<file path="config.mk">
export PLATFORM = ihp-sg13g2
export DESIGN_NAME = ricevitore_seriale_flat
export DESIGN_NICKNAME = d
export VERILOG_FILES = /design/src/rtl/ricevitore_seriale_pkg.sv /design/src/rtl/ricevitore_seriale_if.sv /design/src/rtl/ricevitore_seriale_temporizzatore.sv /design/src/rtl/ricevitore_seriale.sv /design/src/flat_wrapper.sv
export SDC_FILE = /design/constraint.sdc
export NUM_CORES = 1
export LEC_CHECK = 0
export BUFFER_PORTS_ARGS = -buffer_cell sg13g2_buf_4
export CAP_MARGIN = 15
export CORE_MARGIN = 20
export CORE_UTILIZATION = 40
export CTS_CLUSTER_DIAMETER = 200
export DETAILED_ROUTE_END_ITERATION = 6
export HOLD_SLACK_MARGIN = 0.02
export PLACE_DENSITY = 0.67
export SLEW_MARGIN = 20
export SYNTH_ARGS = -nofsm -noshare
export SYNTH_HDL_FRONTEND = slang
export SYNTH_SLANG_ARGS = --single-unit
</file>
<file path="constraint.sdc">
create_clock -name ck -period 1.12 [get_ports ck]
set_clock_uncertainty 0.1 [all_clocks]
set_input_delay 0.056 -clock ck [delete_from_list [all_inputs] [get_ports ck]]
set_output_delay 0.056 -clock ck [all_outputs]
set_load 0.005 [all_outputs]
</file>
<file path="src/rtl/ricevitore_seriale_pkg.sv">
// ricevitore_seriale_pkg
//   Shared definitions for the serial receiver: receiver FSM state type,
//   default frame geometry and a width helper for the bit-timing counter.
package ricevitore_seriale_pkg;

  // Default frame geometry: data bits per frame and ck cycles per serial bit.
  localparam int unsigned N_BIT_DEF      = 8;
  localparam int unsigned CK_PER_BIT_DEF = 4;

  // Receiver FSM states. The encodings match the legacy state values.
  typedef enum logic [1:0] {
    S_IDLE  = 2'd0,
    S_START = 2'd1,
    S_DATI  = 2'd2,
    S_STOP  = 2'd3
  } stato_t;

  // Counter width able to hold 0..n-1, never narrower than one bit.
  function automatic int unsigned larghezza(input int unsigned n);
    return (n <= 1) ? 1 : $clog2(n);
  endfunction

endpackage

</file>
<file path="src/rtl/ricevitore_seriale_if.sv">
// ricevitore_seriale_if
//   Groups the serial line and the parallel-word outputs of the receiver.
//   Signals:
//     d             serial line (idle 1), driven by the upstream flip-flop stage
//     dato          last correctly received word
//     valido        1-cycle pulse: dato just updated with a good frame
//     errore_frame  1-cycle pulse: stop bit sampled 0, frame discarded
//     occupato      1 while a frame is being received
//   Modports:
//     master  line source / word consumer side
//     slave   receiver side
interface ricevitore_seriale_if #(
  parameter int unsigned N_BIT = 8
);

  logic             d;
  logic [N_BIT-1:0] dato;
  logic             valido;
  logic             errore_frame;
  logic             occupato;

  modport master (
    output d,
    input  dato,
    input  valido,
    input  errore_frame,
    input  occupato
  );

  modport slave (
    input  d,
    output dato,
    output valido,
    output errore_frame,
    output occupato
  );

endinterface

</file>
<file path="src/rtl/ricevitore_seriale_temporizzatore.sv">
// temporizzatore_bit
//   Bit-timing counter for the serial receiver. Counts ck cycles inside the
//   current serial bit and flags the half-bit and full-bit positions.
//   Ports:
//     ck        clock, rising edge
//     reset     synchronous, active-high
//     clr       synchronous clear of the counter (takes effect on this edge)
//     meta_bit  cnt == CK_PER_BIT/2-1 (next edge is the bit midpoint from a start edge)
//     fine_bit  cnt == CK_PER_BIT-1   (next edge closes a full bit period)
module temporizzatore_bit
  import ricevitore_seriale_pkg::*;
#(
  parameter int unsigned CK_PER_BIT = CK_PER_BIT_DEF
) (
  input  logic ck,
  input  logic reset,
  input  logic clr,
  output logic meta_bit,
  output logic fine_bit
);

  localparam int unsigned   CW       = larghezza(CK_PER_BIT);
  localparam logic [CW-1:0] CNT_META = CW'(CK_PER_BIT / 2 - 1);
  localparam logic [CW-1:0] CNT_FINE = CW'(CK_PER_BIT - 1);

  logic [CW-1:0] cnt;

  // The FSM clears the counter whenever it reaches a compare value it acts
  // on, so cnt never runs past CK_PER_BIT-1.
  always_ff @(posedge ck) begin
    if (reset || clr) begin
      cnt <= '0;
    end else begin
      cnt <= cnt + CW'(1);
    end
  end

  assign meta_bit = (cnt == CNT_META);
  assign fine_bit = (cnt == CNT_FINE);

endmodule

</file>
<file path="src/rtl/ricevitore_seriale.sv">
// ricevitore_seriale
//   Serial receiver fed by the negative-edge flip-flop stage. Frame format:
//   idle-high line, start bit 0, N_BIT data bits LSB first, stop bit 1; each
//   bit lasts CK_PER_BIT ck cycles. The start bit is confirmed at its midpoint
//   and every following bit is sampled one full bit period later, i.e. at its
//   own midpoint. Good frames update dato and pulse valido; a stop bit sampled
//   low pulses errore_frame and leaves dato unchanged.
//   Ports:
//     ck     clock, all state updates on rising edge
//     reset  synchronous, active-high; drops any partial frame without a pulse
//     bus    ricevitore_seriale_if.slave (d in; dato, valido, errore_frame,
//            occupato out, all registered)
module ricevitore_seriale
  import ricevitore_seriale_pkg::*;
#(
  parameter int unsigned N_BIT      = N_BIT_DEF,
  parameter int unsigned CK_PER_BIT = CK_PER_BIT_DEF
) (
  input logic                 ck,
  input logic                 reset,
  ricevitore_seriale_if.slave bus
);

  localparam int unsigned   IW       = $clog2(N_BIT) + 1;
  localparam logic [IW-1:0] IDX_LAST = IW'(N_BIT - 1);

  stato_t           stato;
  stato_t           stato_n;

  logic             meta_bit;
  logic             fine_bit;
  logic             tmr_clr;

  logic             campiona;   // sample d into the data bit at idx
  logic             frame_ok;   // stop bit sampled 1
  logic             frame_ko;   // stop bit sampled 0

  logic [IW-1:0]    idx;
  logic [N_BIT-1:0] sreg;
  logic [N_BIT-1:0] dato_q;
  logic             valido_q;
  logic             errore_q;
  logic             occupato_q;

  temporizzatore_bit #(
    .CK_PER_BIT(CK_PER_BIT)
  ) u_temporizzatore (
    .ck       (ck),
    .reset    (reset),
    .clr      (tmr_clr),
    .meta_bit (meta_bit),
    .fine_bit (fine_bit)
  );

  // State register.
  always_ff @(posedge ck) begin
    if (reset) begin
      stato <= S_IDLE;
    end else begin
      stato <= stato_n;
    end
  end

  // Next state and per-cycle strobes.
  always_comb begin
    stato_n  = stato;
    tmr_clr  = 1'b0;
    campiona = 1'b0;
    frame_ok = 1'b0;
    frame_ko = 1'b0;
    unique case (stato)
      S_IDLE: begin
        // Hold the counter at 0 so that it is aligned with the start edge.
        tmr_clr = 1'b1;
        if (!bus.d) begin
          stato_n = S_START;
        end
      end
      S_START: begin
        if (meta_bit) begin
          // Line back high at the start-bit midpoint: glitch, no pulse.
          tmr_clr = 1'b1;
          stato_n = bus.d ? S_IDLE : S_DATI;
        end
      end
      S_DATI: begin
        if (fine_bit) begin
          tmr_clr  = 1'b1;
          campiona = 1'b1;
          if (idx == IDX_LAST) begin
            stato_n = S_STOP;
          end
        end
      end
      S_STOP: begin
        if (fine_bit) begin
          // Leave at the stop-bit midpoint so a back-to-back start is caught.
          tmr_clr  = 1'b1;
          stato_n  = S_IDLE;
          frame_ok = bus.d;
          frame_ko = !bus.d;
        end
      end
      default: begin
        stato_n = S_IDLE;
      end
    endcase
  end

  // Bit index, shift register and registered outputs.
  always_ff @(posedge ck) begin
    if (reset) begin
      idx        <= '0;
      sreg       <= '0;
      dato_q     <= '0;
      valido_q   <= 1'b0;
      errore_q   <= 1'b0;
      occupato_q <= 1'b0;
    end else begin
      // idx is only consumed in DATI; clearing it for the whole START phase
      // is equivalent to clearing it on the START->DATI transition.
      if (stato == S_START) begin
        idx <= '0;
      end else if (campiona && (idx != IDX_LAST)) begin
        idx <= idx + IW'(1);
      end

      // Write the sampled bit at position idx (LSB first); the compare loop
      // avoids indexing sreg with the one-bit-wider idx.
      if (campiona) begin
        for (int unsigned i = 0; i < N_BIT; i++) begin
          if (idx == IW'(i)) begin
            sreg[i] <= bus.d;
          end
        end
      end

      if (frame_ok) begin
        dato_q <= sreg;
      end
      valido_q   <= frame_ok;
      errore_q   <= frame_ko;
      // occupato is registered together with the state it reflects.
      occupato_q <= (stato_n != S_IDLE);
    end
  end

  assign bus.dato         = dato_q;
  assign bus.valido       = valido_q;
  assign bus.errore_frame = errore_q;
  assign bus.occupato     = occupato_q;

endmodule

</file>
<file path="src/flat_wrapper.sv">
// flat-port wrapper written by rule: the top's interface ports become plain ports
module ricevitore_seriale_flat import ricevitore_seriale_pkg::*;
#(
  parameter int unsigned N_BIT      = N_BIT_DEF,
  parameter int unsigned CK_PER_BIT = CK_PER_BIT_DEF
)
  (ck, reset, bus_d, bus_dato, bus_valido, bus_errore_frame, bus_occupato);
  ricevitore_seriale_if #(.N_BIT(N_BIT)) bus_i ();
  input logic ck;
  input logic reset;
  input wire logic [$bits(bus_i.d)-1:0] bus_d;
  output wire logic [$bits(bus_i.dato)-1:0] bus_dato;
  output wire logic [$bits(bus_i.valido)-1:0] bus_valido;
  output wire logic [$bits(bus_i.errore_frame)-1:0] bus_errore_frame;
  output wire logic [$bits(bus_i.occupato)-1:0] bus_occupato;
  assign bus_i.d = bus_d;
  assign bus_dato = bus_i.dato;
  assign bus_valido = bus_i.valido;
  assign bus_errore_frame = bus_i.errore_frame;
  assign bus_occupato = bus_i.occupato;
  ricevitore_seriale #(.N_BIT(N_BIT), .CK_PER_BIT(CK_PER_BIT)) u_core (.ck(ck), .reset(reset), .bus(bus_i));
endmodule
</file>
==> Word-level counts from Yosys, hierarchy flattened <==
Cells that the tools add are included.
{ "op_classes": {"add_sub_neg": 2, "n_eq_ne": 13, "muxes": 13, "n_bitwise": 2, "reduce_logical": 17} }
{ "ops": {"columns": ["op", "n"], "rows": [
  ["== test 4 x 3 -> 1 bit (second input constant)", 4],
  ["AND reduction 2 bit", 8],
  ["2-to-1 mux 2 bit", 6],
  ["== test 4 x 2 -> 1 bit (second input constant)", 2],
  ["one-hot mux 2 bit (4 select lines)", 1],
  ["== test 2 bit (second input constant)", 3],
  ["2-to-1 mux 1 bit", 5],
  ["adder 4 x 1 -> 4 bit (second input constant)", 1],
  ["== test 2 x 1 -> 1 bit (second input constant)", 2],
  ["== test 4 x 1 -> 1 bit (second input constant)", 1],
  ["logical NOT 4 bit", 1],
  ["inequality test 4 x 3 -> 1 bit (second input constant)", 1],
  ["OR reduction 2 bit", 2],
  ["one-hot mux 1 bit (3 select lines)", 1],
  ["OR reduction 3 bit", 1],
  ["adder 2 x 1 -> 2 bit (second input constant)", 1],
  ["logical NOT 2 bit", 1],
  ["inverter 1 bit", 2],
  ["nonzero test 2 bit", 1],
  ["logical AND 1 bit", 1],
  ["logical NOT 1 bit", 1],
  ["logical OR 1 bit", 1]
]} }
{ "totals": {"reg_bits": 27, "out_inout_bits": 11, "wordCells": 62} }

==> Logic depth before layout (Yosys ltp) <==
Gate-level depths: netlist of the first run.
{ "depth": {"ltp_word": 5, "mapped_depth": 5, "mapped_depth_nobuf": 4} }

==> Cells and area by module <==
A second synthesis of the first run with hierarchy kept.
{ "unflattened": {"cells_unflattened": 136, "area_unflattened_um2": 2413.1} }
{ "by_module_without_submodules": {"columns": ["module", "instances", "cells_each", "area_each_um2", "seq_area_each_um2"], "rows": [
  ["ricevitore_seriale", 1, 128, 2249.8, 1224.7],
  ["temporizzatore_bit", 1, 8, 163.3, 98.0]
]} }

==> Worst setup path before layout of the first run <==
OpenSTA, ideal clock, no wires.
{ "synth_path": {"path_type": "flip-flop to flip-flop", "startpoint": "reg u_core.stato[0]", "endpoint": "reg u_core.sreg[4]", "setup_time_ns": 0.122, "arrival_time_ns": 0.783, "t_required_ns": 0.898, "setup_slack_ns": 0.115, "path_stages_with_launch": 5, "n_path_buf": 0, "path_cell_list": "dfrbpq_1 > nand2b_2 > nand2b_2 > nor4_2 > mux2_1"} }
{ "synth_via": {"elab_chain_len": 3} }
{ "synth_lines": {"columns": ["item", "line", "source"], "rows": [
  ["from (decl)", "ricevitore_seriale.sv:27", "stato_t stato;"],
  ["from (signal assigned)", "ricevitore_seriale.sv:60", "stato <= stato_n;"],
  ["== test 2 bit", "ricevitore_seriale.sv:71", "unique case (stato)"],
  ["2-to-1 mux 1 bit", "ricevitore_seriale.sv:71", null],
  ["AND reduction 2 bit (no source line)", null, null],
  ["to (signal, indexed assignment)", "ricevitore_seriale.sv:133", "sreg[i] <= bus.d;"],
  ["to (decl)", "ricevitore_seriale.sv:39", "logic [N_BIT-1:0] sreg;"]
]} }
Every way passes these cells.
A chain may end at the register's enable or synchronous reset.

==> Worst setup path in the final report of the first run <==
{ "layout_path": {"startpoint": "reg u_core.stato[0]", "endpoint": "reg u_core.sreg[5]"} }
Same word-level chain as after synthesis.

==> impl_metrics.env, run 1 <==
export IMPL_num_vias=935
export IMPL_final_nets=181
export IMPL_tightestPinTransition_ps=288.7
export IMPL_r2r_end="u_core.sreg[5]"
export IMPL_portBuffers=13
export IMPL_htreeDepth=2
export IMPL_cts_root_buf="buf_4"
export IMPL_die_w_um=116.8
export IMPL_syn2layout_area_growth_pct=19.91
export IMPL_end_kind="register"
export IMPL_worst_r2r_cell_count=4
export IMPL_syn_area_um2=2361
export IMPL_clk_transition_reported_paths_ps=50
export IMPL_required_ps=1100
export IMPL_comb_power_share=0.033
export IMPL_netlist_instances=130
export IMPL_rsz0062_at_grt="true"
export IMPL_path_class="reg -> reg"
export IMPL_clock_sinks=27
export IMPL_cts_tree="built"
export IMPL_slew_viol_final=0
export IMPL_num_fill_cells=332
export IMPL_clkLatencyLatePin_ps=190
export IMPL_antenna_found_initial=0
export IMPL_ir_worst_vdd_v=0.003335
export IMPL_relSlewSlack=0.8848
export IMPL_power_density_nw_per_um2=611.3
export IMPL_post_route_drc_count=0
export IMPL_internal_power_uw=1501
export IMPL_design_core_area_um2=5481
export IMPL_cts_buffer_depth=2
export IMPL_cts_buffers=5
export IMPL_p_total_uw=1730
export IMPL_grt_max_degree=9
export IMPL_hold_path_class="in -> reg"
export IMPL_pre_cts_ws_ps=43.30
export IMPL_rows=19
export IMPL_finalWorstSetupSlack_ps=50.57
export IMPL_fin_util=0.5164
export IMPL_wl_per_cell_um=18.50
export IMPL_antenna_left=0
export IMPL_layout_worst_path_cycle_share=0.9549
export IMPL_synth_seq_area_share=0.5603
export IMPL_yosysWarnings=1
export IMPL_synth_distinct_cells=25
export IMPL_dieHeight_um=116.8
export IMPL_max_cap_violations=0
export IMPL_avgSynthCellArea_um2=18.16
export IMPL_grt_use_total=0.03633
export IMPL_crit_fanout=6
export IMPL_dpl_hpwl_mm=2.683
export IMPL_regToRegSetupSlack_ps=50
export IMPL_p_sw_uw=228.5
export IMPL_cp_arrival_ps=1040
export IMPL_worstHoldStart="reset"
export IMPL_start_kind="register"
export IMPL_dieArea_um2=13650
export IMPL_rr_startpoint="u_core.stato[0]"
export IMPL_grt_pass1_vias=971
export IMPL_status="complete, no violations"
export IMPL_grt_pass1_wl_mm=5.738
export IMPL_grt_overflow=0
export IMPL_power_frac_clock=0.205
export IMPL_pwr_share_seq=0.762
export IMPL_postRouteWirelength_mm=3.275
export IMPL_drv_fanout=0
export IMPL_n_antenna_cell=0
export IMPL_leakagePower_uw=0.1740
export IMPL_min_path_cells=3
export IMPL_mostFrequentLayoutCells="tiehi (27), dfrbpq_1 (26), nand2_1 (20), buf_4 (18)"
export IMPL_max_freq_mhz=935.1
export IMPL_drt_pass1_iterations=4
export IMPL_ys_ff_latch=27
export IMPL_taps=0
export IMPL_floorplan_initialDensity=0.4307
export IMPL_hold_end="u_core.sreg[5]"
export IMPL_setup_violations=0
export IMPL_final_common_cell="tiehi"
export IMPL_holdWs_ps=27.33
export IMPL_via_per_inst=5.282
export IMPL_dpl_cell_count=169
export IMPL_final_min_clock_period_ps=1069
export IMPL_ioPinCount=14
export IMPL_place_congestion=0.4686
export IMPL_layout_drive_gt1_share=0.1525
export IMPL_finalHoldViolCount=0
export IMPL_stdcell_count=177
export IMPL_switching_share=0.1321
export IMPL_drt_first_iter_violations=33
per-layer routing:
layer   wire (µm)  track usage
Metal3       1261      0.05097
Metal2       1950       0.1009
Metal4         63            0
Metal5          0            0
critical path: stages (launching register included):
cell,delay (ps)
dfrbpq_2,210
nand2b_2,130
nand2b_2,180
nor3_1,150
mux2_1,180
power groups by stage:
stage | Clock (µW) | Combinational [µW] | Sequential [µW]
2_1_floorplan | 0 | 38.3 | 1330
3_3_place_gp | 0 | 51.3 | 1330
3_5_place_dp | 0 | 53.4 | 1330
4_1_cts | 376 | 55.6 | 1320
5_1_grt | 407 | 64.9 | 1320
6_report | 355 | 56.8 | 1320
through the flow:
stage          area, µm²  TNS, ps
2_1_floorplan       2549        0
3_3_place_gp        2720        0
3_5_place_dp        2720        0
4_1_cts             2814        0
5_1_grt             2830   -4.086
6_report            2830        0
state kept, by name, indices dropped and copies added, names as in the netlist:
register,count
u_core.bus.occupato,1
u_core.bus.valido,1
u_core.sreg,8
u_core.bus.errore_frame,1
u_core.bus.dato,8
u_core.stato,2
u_core.idx,4
u_core.u_temporizzatore.cnt,2
layout make-up:
type / count / area [µm²] / share of cell area
inverters: 2 / 10.89 / 0.003846
clock buffers: 5 / 72.58 / 0.02564
repair buffers: 21 / 255.8 / 0.09038
multi-input cells: 94 / 965.3 / 0.3410
flip-flops and latches: 27 / 1325 / 0.4679
clock inverters: 1 / 5.443 / 0.001923
tie cells: 27 / 196.0 / 0.06923
cell usage after synthesis:
cell	n	area (µm²)
a21oi_1	13	117.9
a221oi_1	2	29.03
a22oi_1	1	10.85
and2_1	2	18.14
and3_1	2	25.40
and4_1	1	14.52
buf_1	2	14.52
buf_2	2	18.14
buf_4	2	29.03
dfrbpq_1	27	1323
inv_1	2	10.89
mux2_1	8	145.2
nand2_1	21	152.4
nand2b_1	5	45.36
nand2b_2	2	29.03
nand3_1	3	27.22
nor2_1	7	50.80
nor2b_1	13	117.9
nor3_1	4	36.29
nor3_2	1	16.33
nor4_1	1	10.89
nor4_2	3	65.32
o21ai_1	3	27.22
or2_1	2	18.14
tiehi	1	7.258
kinds of logic (layout without fill, tap and decap cells):
| group | after synthesis | after routing | share of synthesized area |
|---|---|---|---|
| AOI/OAI and AO/OA | 19 | 19 | 0.07839 |
| buffers and inverters | 8 | 29 | 0.03075 |
| DFF | 27 | 27 | 0.5603 |
| muxes | 8 | 8 | 0.06149 |
| other | 1 | 27 | 0.003075 |
| and+or+nand+nor | 67 | 67 | 0.2660 |
timing repair:
action	4_1_cts	5_1_grt
setup endpoints to repair	0	8
endpoints found under the hold margin	2	0
gates resized for setup	0	3
setup buffers	0	1
hold buffers	1	0
worst max-delay path by stage:
stage	startpoint	to	slack, ps
floorplan	u_core.stato[0]	u_core.sreg[4]	110
global placement	u_core.stato[0]	u_core.sreg[2]	80
detailed placement	u_core.stato[0]	u_core.sreg[1]	40
CTS	u_core.stato[0]	u_core.sreg[1]	30
global route	u_core.stato[1]	u_core.stato[0]	-4
finish	u_core.stato[0]	u_core.sreg[5]	50
(Power assumes the default switching activity.)
==> run 2: changes to the inputs <==
CORE_UTILIZATION = 48   (was 40)
CTS_BUF_LIST = sg13g2_buf_16   (was default)
PLACE_DENSITY = default   (was 0.67)
PLACE_DENSITY_LB_ADDON = 0.12   (was default)
==> impl_metrics.env, run 2 (synthesis results as in run 1) <==
export IMPL_grt_pass1_vias=962
export IMPL_power_density_nw_per_um2=764.5
export IMPL_crit_fanout=6
export IMPL_mostFrequentLayoutCells="dfrbpq_1 (27), tiehi (27), nand2_1 (20)"
export IMPL_required_ps=1040
export IMPL_dieArea_um2=12130
export IMPL_clock_sinks=27
export IMPL_die_w_um=110.1
export IMPL_p_total_uw=2297
export IMPL_drt_first_iter_violations=27
export IMPL_relSlewSlack=0.8921
export IMPL_path_class="reg -> reg"
export IMPL_antenna_found_initial=0
export IMPL_end_kind="register"
export IMPL_num_vias=949
export IMPL_clkLatencyLatePin_ps=130
export IMPL_htreeDepth=2
export IMPL_cts_buffer_depth=2
export IMPL_final_nets=182
export IMPL_cts_buffers=5
export IMPL_max_cap_violations=0
export IMPL_hold_path_class="in -> reg"
export IMPL_rows=17
export IMPL_grt_overflow=0
export IMPL_worst_r2r_cell_count=4
export IMPL_floorplan_initialDensity=0.5278
export IMPL_finalHoldViolCount=0
export IMPL_via_per_inst=5.331
export IMPL_cts_tree="built"
export IMPL_grt_max_degree=9
export IMPL_slew_viol_final=0
export IMPL_setup_violations=0
export IMPL_status="complete, no violations"
export IMPL_layout_drive_gt1_share=0.1629
export IMPL_post_route_drc_count=0
export IMPL_rr_startpoint="u_core.stato[0]"
export IMPL_dieHeight_um=110.1
export IMPL_place_congestion=0.4600
export IMPL_drv_fanout=0
export IMPL_antenna_left=0
export IMPL_portBuffers=13
export IMPL_endpoint="u_core.sreg[6]"
export IMPL_max_freq_mhz=945.1
export IMPL_cts_root_buf="buf_16"
export IMPL_setup_tns_final_ps=0
export IMPL_cp_arrival_ps=970
export IMPL_final_min_clock_period_ps=1058
export IMPL_grt_pass1_wl_mm=5.392
export IMPL_ioPinCount=14
export IMPL_stdcell_count=178
export IMPL_drt_pass1_iterations=4
export IMPL_grt_use_total=0.03953
export IMPL_dpl_cell_count=168
export IMPL_startpoint="u_core.stato[0]"
export IMPL_start_kind="register"
export IMPL_rsz0062_at_grt="true"
export IMPL_syn2layout_area_growth_pct=27.29
export IMPL_layout_worst_path_cycle_share=0.9448
export IMPL_min_path_cells=3
export IMPL_n_antenna_cell=0
export IMPL_leakagePower_uw=0.1095
export IMPL_r2r_end="u_core.sreg[6]"
export IMPL_wl_per_cell_um=17.89
export IMPL_postRouteWirelength_mm=3.185
export IMPL_clk_transition_reported_paths_ps=20
export IMPL_tightestPinTransition_ps=270.6
export IMPL_ir_worst_vdd_v=0.003183
export IMPL_dpl_hpwl_mm=2.403
export IMPL_design_core_area_um2=4473
export IMPL_taps=0
export IMPL_regToRegSetupSlack_ps=60
run 2: how the worst min path moves through the flow:
stage	start	to
floorplan	bus_d	u_core.bus.errore_frame
global placement	reset	u_core.bus.dato[7]
detailed placement	reset	u_core.bus.dato[7]
CTS	bus_d	u_core.bus.errore_frame
global route	bus_d	u_core.bus.errore_frame
finish	bus_d	u_core.bus.errore_frame
run 2: worst max-delay path: stages (launching register included):
cell	delay, ps
dfrbpq_1	200
nand2b_2	140
nand2b_2	190
nor3_2	130
mux2_1	180
run 2: routing by layer:
| metal | global-route usage | vias to the layer above | wire, µm |
|---|---|---|---|
| Metal5 | 0 | - | 0 |
| Metal2 | 0.1104 | 402 | 1852 |
| Metal4 | 0 | 0 | 49 |
| Metal1 | - | 531 | - |
| Metal3 | 0.05495 | 16 | 1283 |
run 2: through the flow:
step	setup slack [ps]	cell area [µm²]	hold WS, ps	utilization
detailed placement	46.92	2714	101.4	0.6069
global route	1.462	3005	54.93	0.6718
finish	61.86	3005	48.93	0.6718
global placement	80.27	2714	99.18	0.6069
CTS	24.45	2963	36.68	0.6625
floorplan	114.9	2549	82.37	-
run 2: where the power goes:
part	switching (µW)	internal [µW]
clock	264	653
sequential	6.19	1320
combinational	33.2	22.1
total	303	1990
run 2: area by class of cell:
cell class,count,area (µm²)
Clock buffer,5,226.8
Tie cell,27,196.0
Clock inverter,1,5.443
Sequential cell,27,1323
Multi-Input combinational cell,94,976.1
Inverter,2,10.89
Fill cell,216,1468
Timing Repair Buffer,22,266.7
run 2: repair_timing:
item                                    in CTS  in global routing
gates resized for setup                      0                  3
endpoints found under the setup margin       0                 11
hold buffers                                 1                  0
endpoints found under the hold margin        1                  0
setup buffers                                0                  3
